[config.mk]
export PLATFORM = asap7
export DESIGN_NAME = roic_pixel_capture
export DESIGN_NICKNAME = d
export VERILOG_FILES = /design/src/rtl/roic_pixel_capture.sv
export SDC_FILE = /design/constraint.sdc
export NUM_CORES = 1
export LEC_CHECK = 0
export BUFFER_PORTS_ARGS = -buffer_cell BUFx2_ASAP7_75t_R
export CAP_MARGIN = 20
export CORE_MARGIN = 1.5
export CORE_UTILIZATION = 50
export CORNER = TC
export CTS_BUF_LIST = BUFx2_ASAP7_75t_R BUFx4_ASAP7_75t_R BUFx8_ASAP7_75t_R
export DETAILED_ROUTE_END_ITERATION = 6
export GPL_TIMING_DRIVEN = 0
export PLACE_DENSITY = 0.7
export SLEW_MARGIN = 40
export SYNTH_ARGS = -nofsm -noshare
export SYNTH_HDL_FRONTEND = slang
export SYNTH_SLANG_ARGS = --single-unit
[constraint.sdc]
# times in ps, capacitances in fF
create_clock -name clk -period 410 [get_ports clk]
set_clock_uncertainty 5 [all_clocks]
set_input_delay 82 -clock clk [delete_from_list [all_inputs] [get_ports clk]]
set_output_delay 82 -clock clk [all_outputs]
set_load 5 [all_outputs]
[src/rtl/roic_pixel_capture.sv]
// Pixel capture stage behind the focal-plane timing controller: latches ADC words on
// qualified sample falling edges, tags them with frame coordinates and streams them out through a FWFT FIFO.
module roic_pixel_capture #(
    parameter int DW         = 14,
    parameter int COLS       = 320,
    parameter int ROWS       = 240,
    parameter int FIFO_DEPTH = 4
) (
    input  logic          clk,
    input  logic          rst,
    input  logic          sample,
    input  logic          dr,
    input  logic          f_sync,
    input  logic [DW-1:0] adc_data,
    input  logic          clr_status,
    input  logic          pix_ready,
    output logic          pix_valid,
    output logic [DW-1:0] pix_data,
    output logic [7:0]    pix_row,
    output logic [8:0]    pix_col,
    output logic          pix_sof,
    output logic          pix_eol,
    output logic          frame_done,
    output logic          ovf,
    output logic          frame_err
);

    localparam int         AW       = $clog2(FIFO_DEPTH);
    localparam int         EW       = DW + 19;
    localparam logic [8:0] COL_LAST = 9'(COLS - 1);
    localparam logic [7:0] ROW_LAST = 8'(ROWS - 1);
    localparam logic [AW:0] FULL_CNT = FIFO_DEPTH[AW:0];

    typedef enum logic [1:0] {
        ST_IDLE   = 2'd0,
        ST_ACTIVE = 2'd1,
        ST_DONE   = 2'd2
    } state_e;

    state_e          state_q;
    logic            sample_q;
    logic            f_sync_q;
    logic [7:0]      row_q;
    logic [8:0]      col_q;
    logic            got_pix_q;
    logic            frame_done_q;
    logic            ovf_q;
    logic            frame_err_q;
    logic [EW-1:0]   mem_q [FIFO_DEPTH];
    logic [AW-1:0]   wr_ptr_q;
    logic [AW-1:0]   rd_ptr_q;
    logic [AW:0]     count_q;
    logic [AW:0]     count_d;

    logic            fsync_rise_s;
    logic            capture_s;
    logic            full_s;
    logic            empty_s;
    logic            pop_s;
    logic            push_ok_s;
    logic            drop_s;
    logic            col_last_s;
    logic            row_last_s;
    logic            ferr_set_s;
    logic [EW-1:0]   entry_s;
    logic [EW-1:0]   head_s;

    // f_sync outranks a coincident capture: the capture is discarded, not deferred.
    assign fsync_rise_s = f_sync & ~f_sync_q;
    assign capture_s    = sample_q & ~sample & dr & (state_q == ST_ACTIVE) & ~fsync_rise_s;
    assign col_last_s   = (col_q == COL_LAST);
    assign row_last_s   = (row_q == ROW_LAST);
    assign ferr_set_s   = fsync_rise_s & (state_q == ST_ACTIVE) & got_pix_q;

    assign full_s       = (count_q == FULL_CNT);
    assign empty_s      = (count_q == {(AW+1){1'b0}});
    assign pop_s        = ~empty_s & pix_ready;
    // A full FIFO still accepts a push when the head leaves in the same cycle.
    assign push_ok_s    = capture_s & (~full_s | pop_s);
    assign drop_s       = capture_s & full_s & ~pop_s;

    assign entry_s = {adc_data, row_q, col_q,
                      (row_q == 8'd0) & (col_q == 9'd0), col_last_s};
    assign head_s  = mem_q[rd_ptr_q];

    // Occupancy next-state from the push/pop pair.
    always_comb begin
        count_d = count_q;
        case ({push_ok_s, pop_s})
            2'b10:   count_d = count_q + {{AW{1'b0}}, 1'b1};
            2'b01:   count_d = count_q - {{AW{1'b0}}, 1'b1};
            default: count_d = count_q;
        endcase
    end

    // Frame FSM, edge-detect history and coordinate counters.
    always_ff @(posedge clk) begin
        if (!rst) begin
            state_q      <= ST_IDLE;
            sample_q     <= 1'b0;
            f_sync_q     <= 1'b0;
            row_q        <= 8'd0;
            col_q        <= 9'd0;
            got_pix_q    <= 1'b0;
            frame_done_q <= 1'b0;
        end else begin
            sample_q     <= sample;
            f_sync_q     <= f_sync;
            frame_done_q <= 1'b0;
            if (fsync_rise_s) begin
                state_q   <= ST_ACTIVE;
                row_q     <= 8'd0;
                col_q     <= 9'd0;
                got_pix_q <= 1'b0;
            end else begin
                case (state_q)
                    ST_ACTIVE: begin
                        if (capture_s) begin
                            got_pix_q <= 1'b1;
                            if (col_last_s) begin
                                col_q <= 9'd0;
                                if (row_last_s) begin
                                    row_q        <= 8'd0;
                                    state_q      <= ST_DONE;
                                    frame_done_q <= 1'b1;
                                end else begin
                                    row_q <= row_q + 8'd1;
                                end
                            end else begin
                                col_q <= col_q + 9'd1;
                            end
                        end
                    end
                    ST_IDLE, ST_DONE: begin
                        state_q <= state_q;
                    end
                    default: begin
                        state_q <= ST_IDLE;
                    end
                endcase
            end
        end
    end

    // Sticky status; a set event in the same cycle beats clr_status.
    always_ff @(posedge clk) begin
        if (!rst) begin
            ovf_q       <= 1'b0;
            frame_err_q <= 1'b0;
        end else begin
            ovf_q       <= drop_s | (ovf_q & ~clr_status);
            frame_err_q <= ferr_set_s | (frame_err_q & ~clr_status);
        end
    end

    // Output FIFO storage and pointers; pointers wrap at the power-of-two depth.
    always_ff @(posedge clk) begin
        if (!rst) begin
            wr_ptr_q <= {AW{1'b0}};
            rd_ptr_q <= {AW{1'b0}};
            count_q  <= {(AW+1){1'b0}};
        end else begin
            if (push_ok_s) begin
                mem_q[wr_ptr_q] <= entry_s;
                wr_ptr_q        <= wr_ptr_q + AW'(1'b1);
            end
            if (pop_s) begin
                rd_ptr_q <= rd_ptr_q + AW'(1'b1);
            end
            count_q <= count_d;
        end
    end

    // Head fields are forced to zero while empty so stale entries never leak out.
    assign pix_valid  = ~empty_s;
    assign pix_data   = pix_valid ? head_s[EW-1:19] : {DW{1'b0}};
    assign pix_row    = pix_valid ? head_s[18:11]   : 8'd0;
    assign pix_col    = pix_valid ? head_s[10:2]    : 9'd0;
    assign pix_sof    = pix_valid & head_s[1];
    assign pix_eol    = pix_valid & head_s[0];
    assign frame_done = frame_done_q;
    assign ovf        = ovf_q;
    assign frame_err  = frame_err_q;

endmodule
==> metrics.txt, run 1 <==
outcome complete, no violations; post-synth cell types 30; filler instances 1211; MaxCap Viol Count 0; FMAX 2500 MHz; crit path DAT 313 ps; maximum fanout along the worst path 10; Post-layout nets 980; antenna viol nets, final 0; diodes inserted 0; RSZ-0062 raised after global routing yes; Worst-Skew Late Latency 81 ps; DR vias ~7800; Net Sw Power 238 uW; sequential cell area 48.4 sq um; row cnt 55; synth warn 1; hold crit path type in -> reg; Worst Setup End Kind primary output; area taken by multi-input logic gates 55.0 sq um; top-area cell type share of the netlist area 0.428; Clk pwr share 0.356; final slew viol count 0; leading area contributor after synthesis DFFHQNx1; largest cells by area after synthesis DFFHQNx1 43%, NAND2x1 9.4%, OA21x2 7.8%; core area 223 sq um; Setup WS pre-CTS 40.0 ps; residual DRC count 0; largest net degree at the start of global routing 17; number of global-route vias before repair 6973; CTS tree done; Final WS setup 10.5 ps; Initial Utilization 0.508; top post-synthesis cells by count 166 x DFFHQNx1, 122 x NAND2x1, 88 x INVx1; power share of the combinational group 0.100; area grow syn2layout 10.6%; total power a little under 1 mW; Hold Path Cell Cnt 2; Worst Hold End sample_q; GPL Wtd Cong about 0.57; Port Buffers 56; drt via density 7.23; die height 18.0 microns; # setup viols final 0; hpwl dp 1.63 mm; CTS Buffer Depth 2; kind of critical path reg -> out; CP Launch Type register; sequential-to-total area share from yosys stat 0.428; die area between 300 and 400 sq um; Final Hold Viols 0; synthesized area 113 sq um; clock root buffer BUFx4; Mean Syn Cell Area ~0.13 sq um; top_reg_cell synth DFFHQNx1; gr usage total 0.0867; placed cell area 121 sq um; setup bufs post-CTS 0; Post-Syn Instances 884; fraction of layout cells with a size suffix above 1 0.398; Int Power between 700 and 800 uW; fin util 0.562; Hold WS 19.6 ps; Post-Route WL roughly 2.3 mm; P per Cell Area 7820 nW/um^2; grt total ovfl 0; Static Leak 133 nW; # IOs 58; H-tree levels 4; Synth async-reset ratio 0; top-count cell post-synth DFFHQNx1; first-pass GRT wire length approximately 3.6 mm; Die Width 18.0 microns; Critical R2R Capture mem_q[1][12]; post-route minimum period roughly 400 ps; worst flop-to-flop path startpoint f_sync_q; FF-to-FF path depth 6; synthesized net count approximately 910; CP required ~320 ps; worst slew pin tran 78.8 ps; Max VDD drop ~0.0025 V; total CTS buffers 17; Flop pwr share 0.545; switching part of the total 0.243; max_slew headroom 0.754; final period utilization 0.974; TritonCTS Sinks 166; clock-pin slew on the worst setup and hold paths 20 ps; hold path startpoint sample; reg2reg setup slack 79 ps; Pre-Repair DR Iteration Count 5; DRT iter0 DRCs ~120; Yosys reg bits ~170; wire per inst 2.15 microns; Design Area, Final 125 sq um
## cell type report
cell class,instances,area share
well taps,110,0.0256
multi-input cells,556,0.439
clock inverters,11,0.00745
plain buffers,74,0.0509
inverters,88,0.0308
flip-flops and latches,166,0.387
clock buffers,20,0.0265
repair buffers,56,0.0326
## what timing repair did
item / 4_1_cts / 5_1_grt
endpoints found under the hold margin: 0 / 0
endpoints found under the setup margin: 33 / 33
hold buffers: 0 / 0
gates resized for setup: 12 / 6
## power groups by stage
stage	logic (mW)	clock network, mW	registers (mW)
after floorplan	0.0829	0	0.549
after global placement	0.0971	0	0.551
after detailed placement	0.0977	0	0.551
after CTS	0.0982	0.350	0.534
after global routing	0.103	0.363	0.534
final	0.0978	0.348	0.533
## state kept, by name, indices dropped and copies added, names as in the netlist, 2 cells and up, named ones only
signal and flops:
rd_ptr_q 2, col_q 9, count_q 3, row_q 8
wr_ptr_q 2, mem_q 132, state_q 2
## critical path, cell delays in order (launching register included)
cell	delay, ps
DFFHQNx1	49
BUFx2	35
NAND3x2	39
BUFx2	45
OA21x2	28
BUFx2	26
## cells by family (layout without fill, tap and decap cells)
group           count (synthesis)  in the layout  share of synthesized area
xor+xnor                        9              9                     0.0127
flops                         166            166                      0.428
compound gates                258            258                      0.240
simple gates                  289            289                      0.232
buf+inv                       162            249                     0.0876
## worst max-delay path by stage
| stage | startpoint | end | slack [ps] |
|---|---|---|---|
| after global placement | f_sync | mem_q[1][6] | 41 |
| after CTS | register | pix_eol | 2 |
| after floorplan | f_sync | row_q[7] | 94 |
| final | count_q[1] | pix_col[2] | 10 |
| after detailed placement | f_sync | mem_q[1][16] | 40 |
| after global routing | register | pix_row[3] | -0.3 |
## per-stage QoR
step | cells | setup TNS [ps]
floorplan | 884 | 0
global placement | 1050 | 0
detailed placement | 1050 | 0
CTS | 1081 | 0
global route | 1081 | -0.475
finish | 1081 | 0
## cell usage in the layout (no fill, tap or decap), types with 8 or more instances in the layout
master,count
BUFx3,19
AND4x1,10
OA211x2,67
BUFx6f,9
OR5x1,8
DFFHQNx1,165
AOI21x1,28
BUFx2,102
NAND2x1,122
AND2x2,53
AO21x1,65
AND3x1,13
NOR2x1,54
BUFx8,18
INVx1,87
OA21x2,87
OR4x1,12
## layer usage
| metal | global-route usage | routed length [microns] | vias to the layer above |
|---|---|---|---|
| M2 | 0.213 | 996 | 4218 |
| M5 | 0.0239 | 65 | 0 |
| M6 | 0 | 0 | 0 |
| M4 | 0.0205 | 202 | 57 |
| M7 | 0 | 0 | - |
| M1 | - | - | 3087 |
| M3 | 0.166 | 1060 | 454 |
No activity file was read; power rests on OpenSTA's default activity.
==> run 2, diff against run 1 <==
Settings changed: CTS_BUF_LIST BUFx2_ASAP7_75t_R BUFx4_ASAP7_75t_R BUFx8_ASAP7_75t_R to BUFx8_ASAP7_75t_R.
==> run 2 against run 1 <==
Effect of this change: total power grew 0.30%; sequential cell count is the same; cell count is the same; sequential share of layout area grew 0.054 points; clock power is essentially flat; maximum frequency grew 0.25%; sequential power is essentially flat; die area is the same; register-to-register slack is essentially flat.
==> metrics.txt, run 2 (synthesis gave the netlist of run 1 again) <==
DRT iter0 DRCs approximately 140; # setup viols final 0; clock-pin slew on the worst setup and hold paths 19 ps; drt via density 7.20; max reg flops ~130; CTS tree done; Post-layout nets 980; largest net degree at the start of global routing 17; Worst Setup End Kind primary output; Post-Layout Cell Count 1081; placed cell count roughly 1100; most common cell after layout, fill and taps aside DFFHQNx1; FMAX 2510 MHz; placed cell area 121 sq um; residual DRC count 0; M2 WL approximately 990 microns; crit path DAT 312 ps; Static Leak 132 nW; commonest cells after routing, fill and taps aside 165 x DFFHQNx1, 122 x NAND2x1, 107 x BUFx2; gr usage total 0.0866; RSZ-0062 raised after global routing no; hpwl dp 1.63 mm; CP required ~320 ps; area grow syn2layout 10.5%; max_slew headroom 0.745; core area approximately 220 sq um; Worst-Skew Late Latency 66 ps; DR vias 7781; die area between 300 and 400 sq um; Pre-Repair DR Iteration Count 4; clock root buffer BUFx8; outcome complete, no violations; diodes inserted 0; fraction of layout cells with a size suffix above 1 0.395; # IOs 58; CTS Buffer Depth 2; Die Width 18.0 microns; antenna viol nets, final 0; maximum fanout along the worst path 10; Post-Route WL 2.32 mm; Design Area, Final 125 sq um; Largest Register mem_q; MaxCap Viol Count 0; first-pass GRT wire length 3.58 mm; Port Buffers between 50 and 60; hold crit path type in -> reg; CP Launch Type register; number of global-route vias before repair 6975; kind of critical path reg -> out; P per Cell Area 7850 nW/um^2; H-tree levels 4; M3 routed WL 1.06 mm; post-route minimum period 399 ps; grt total ovfl 0; final period utilization 0.972; row cnt 55; final slew viol count 0; Max VDD drop 0.00246 V; M4 Wirelength 208 microns; total CTS buffers 17; TritonCTS Sinks 166; setup bufs post-CTS 0; worst slew pin tran 81.7 ps; biggest regs mem_q (132), col_q (9), row_q (8); die height 18.0 microns; GPL Wtd Cong ~0.57; wire per inst 2.15 microns; reg2reg setup slack 80 ps; Initial Utilization 0.508; Final Hold Viols 0
==> run 2: changes by cell type in the layout (fill, tap and decap cells not counted), sizes merged <==
cell | before | now
BUF | 150 | 149
INV | 99 | 100
==> run 2: what timing repair did <==
item,in CTS,in global routing
resized for setup,2,5
endpoints found under the setup margin,20,33
hold endpoints to repair,0,0
pin swaps,0,0
hold buffers,0,0
==> run 2: cell type report <==
class | count | area, sq um
Tap cell | 110 | 3.21
Multi-Input combinational cell | 556 | 55.0
Inverter | 88 | 3.85
Clock inverter | 12 | 0.977
Clock buffer | 19 | 3.32
Timing Repair Buffer | 56 | 4.08
Buffer | 74 | 6.17
Sequential cell | 166 | 48.4
Fill cell | 1209 | 97.9
==> run 2: per-layer routing <==
metal	GRT usage	share of wire
M6	0	0
M2	0.212	0.43
M5	0.0202	0.026
M4	0.0238	0.090
M7	0	0
M3	0.166	0.46
==> run 2: stage by stage <==
stage	worst slack [ps]	utilization	power (mW)	hold WS, ps	setup TNS [ps]
detailed placement	40.0	0.541	0.649	48.1	0
floorplan	94.0	-	0.632	46.3	0
finish	11.5	0.561	0.982	35.8	0
CTS	-4.01	0.560	0.985	34.1	-59.6
global placement	41.3	0.541	0.648	48.9	0
global route	1.00	0.561	1.00	33.0	0
==> run 2: worst paths after layout <==
kind,from,end,depth (start not counted)
worst max-delay path,register,pix_row[0],7
worst min-delay path,adc_data[3],mem_q[3][22],2
worst max register to register,f_sync_q,mem_q[1][9],6
worst min register to register,got_pix_q,got_pix_q,1
==> run 2: report_power, final <==
part / leakage, nW / internal, mW / switching (mW)
clock network: 5.64 / 0.170 / 0.181
registers: 36.2 / 0.514 / 0.0189
logic: 90.2 / 0.0599 / 0.0378
==> run 2: critical path, stage by stage (launching register included) <==
cell and delay, ps:
DFFHQNx1 50, BUFx2 27, BUFx3 32, BUFx4f 34, NAND2x1 11, OA211x2 35, OA21x2 25, BUFx2 27
==> run 3, diff against run 2 <==
Settings changed: CELL_PAD_IN_SITES_DETAIL_PLACEMENT set to 1, CELL_PAD_IN_SITES_GLOBAL_PLACEMENT set to 2, CORE_UTILIZATION 50 to 41, PLACE_DENSITY 0.7 to not set, PLACE_DENSITY_LB_ADDON set to 0.1.
==> run 3 against run 2 <==
Effect of this change: critical path type unchanged; sequential share of layout area shrank 0.24 points; first-iteration DRC count grew 3.6%; register-to-register slack lost 6 ps; largest cell class unchanged; largest power group unchanged; combinational power grew 1%.
==> metrics.txt, run 3 (synthesis gave the netlist of run 1 again) <==
Final WS setup approximately 12 ps; most common cell after layout, fill and taps aside DFFHQNx1; Post-Route WL 2.76 mm; Final Hold Viols 0; # setup viols final 0; H-tree levels 4; GPL Wtd Cong 0.555; core area around 270 sq um; Max VDD drop 0.00318 V; final period utilization 0.971; CP Launch Type register; P per Cell Area 7890 nW/um^2; biggest regs mem_q (132), col_q (9), row_q (8); final slew viol count 0; hpwl dp 2.03 mm; maximum fanout along the worst path 10; M3 Use GR 0.191; Initial Utilization 0.415; antenna viol nets, final 0; outcome complete, no violations; CTS Buffer Depth 2; M3 routed WL 1.45 mm; Pre-Repair DR Iteration Count 3; kind of critical path reg -> out; M4 Wirelength roughly 130 microns; Worst Hold End ovf; Worst Setup End Kind primary output; grt M2 use 0.190; hold path startpoint clr_status; max reg flops 132; gr usage total 0.0865; # IOs 58; wire per inst 2.53 microns; RSZ-0062 raised after global routing no; CP required 323 ps; Critical R2R Capture mem_q[2][11]; largest net degree at the start of global routing 17; clock-pin slew on the worst setup and hold paths 22 ps; Port Buffers 56; M2 WL ~1.1 mm; FMAX ~2500 MHz; grt total ovfl 0; Hold Path Cell Cnt 3; max_slew headroom 0.740; die height 19.6 microns; CTS tree done; post-route minimum period ~400 ps; Largest Register mem_q; DR vias 7946; Sum Neg Setup Slack 0 ps; drt via density a little over 7; worst slew pin tran 83.1 ps; hold crit path type in -> reg; Die Width about 20 microns; first-pass GRT wire length 4.17 mm; filler instances around 1800; row cnt roughly 60; crit path DAT 311 ps; DRT iter0 DRCs 143; TritonCTS Sinks 166; reg2reg setup slack 74 ps; Worst-Skew Late Latency 69 ps; Setup WS pre-CTS around 35 ps; residual DRC count 0; total CTS buffers 17; area grow syn2layout 11.1%; commonest cells after routing, fill and taps aside 165 x DFFHQNx1, 122 x NAND2x1, 105 x BUFx2; FF-to-FF path depth 7; MaxCap Viol Count 0; diodes inserted 0; Static Leak 133 nW; Post-layout nets 980; fraction of layout cells with a size suffix above 1 0.398; die area 385 sq um; M4 GRT Util 0.0195; total power around 990 uW; gr busiest metal M3; clock root buffer BUFx8; number of global-route vias before repair 7769; worst flop-to-flop path startpoint f_sync_q; Hold WS between 30 and 40 ps
-- run 3: cell types whose count changed in the layout (fill, tap and decap cells not counted), moves of 2 or more --
cell / before / now
INVx4: 1 / 5
BUFx2: 107 / 105
BUFx6f: 6 / 8
INVx1: 89 / 87
INVx3: 2 / 0
-- run 3: repair_timing --
item | 4_1_cts | 5_1_grt
hold buffers | 0 | 0
gates cloned | 0 | 0
gates resized for setup | 6 | 7
setup buffers | 0 | 0
setup endpoints to repair | 30 | 30
-- run 3: worst max-delay path by stage --
stage                               to  cells after the start  startpoint  slack (ps)
after floorplan               row_q[7]                      6      f_sync          94
after global placement    mem_q[2][18]                      8      f_sync          37
after detailed placement  mem_q[2][15]                      8      f_sync          35
after CTS                 pix_data[12]                      7    register        0.04
after global routing        pix_row[4]                      6    register         0.3
final                       pix_row[4]                      6    register          12
-- run 3: where the power goes --
group	internal [mW]	switching [mW]	total, mW
combinational	0.0599	0.0390	0.0989
clock	0.166	0.195	0.361
sequential	0.513	0.0192	0.533
-- run 3: layer usage --
layer | vias up | share of wire
M7 | - | 0
M6 | 0 | 0
M5 | 0 | 0.016
M4 | 45 | 0.048
M3 | 296 | 0.53
M2 | 4518 | 0.41
M1 | 3087 | -
-- run 3: through the flow --
step | cell area, sq um | utilization | instances
after floorplan | 113 | - | 884
after global placement | 121 | 0.443 | 1062
after detailed placement | 121 | 0.443 | 1062
after CTS | 126 | 0.460 | 1093
after global routing | 126 | 0.461 | 1093
final | 126 | 0.461 | 1093
-- run 3: final cells by class --
cell class,count,area (sq um),area share
plain buffers,74,6.28,0.0499
clock buffers,18,3.15,0.0250
clock inverters,13,1.44,0.0115
inverters,88,3.86,0.0307
multi-input cells,556,55.0,0.437
flip-flops and latches,166,48.4,0.385
well taps,122,3.56,0.0283
repair buffers,56,4.08,0.0324
-- run 3: worst max-delay path: stages (launching register included) --
cell and delay, ps:
DFFHQNx1 50, BUFx2 29, BUFx4f 30, BUFx2 37, OA211x2 39, OA21x2 27, BUFx2 28
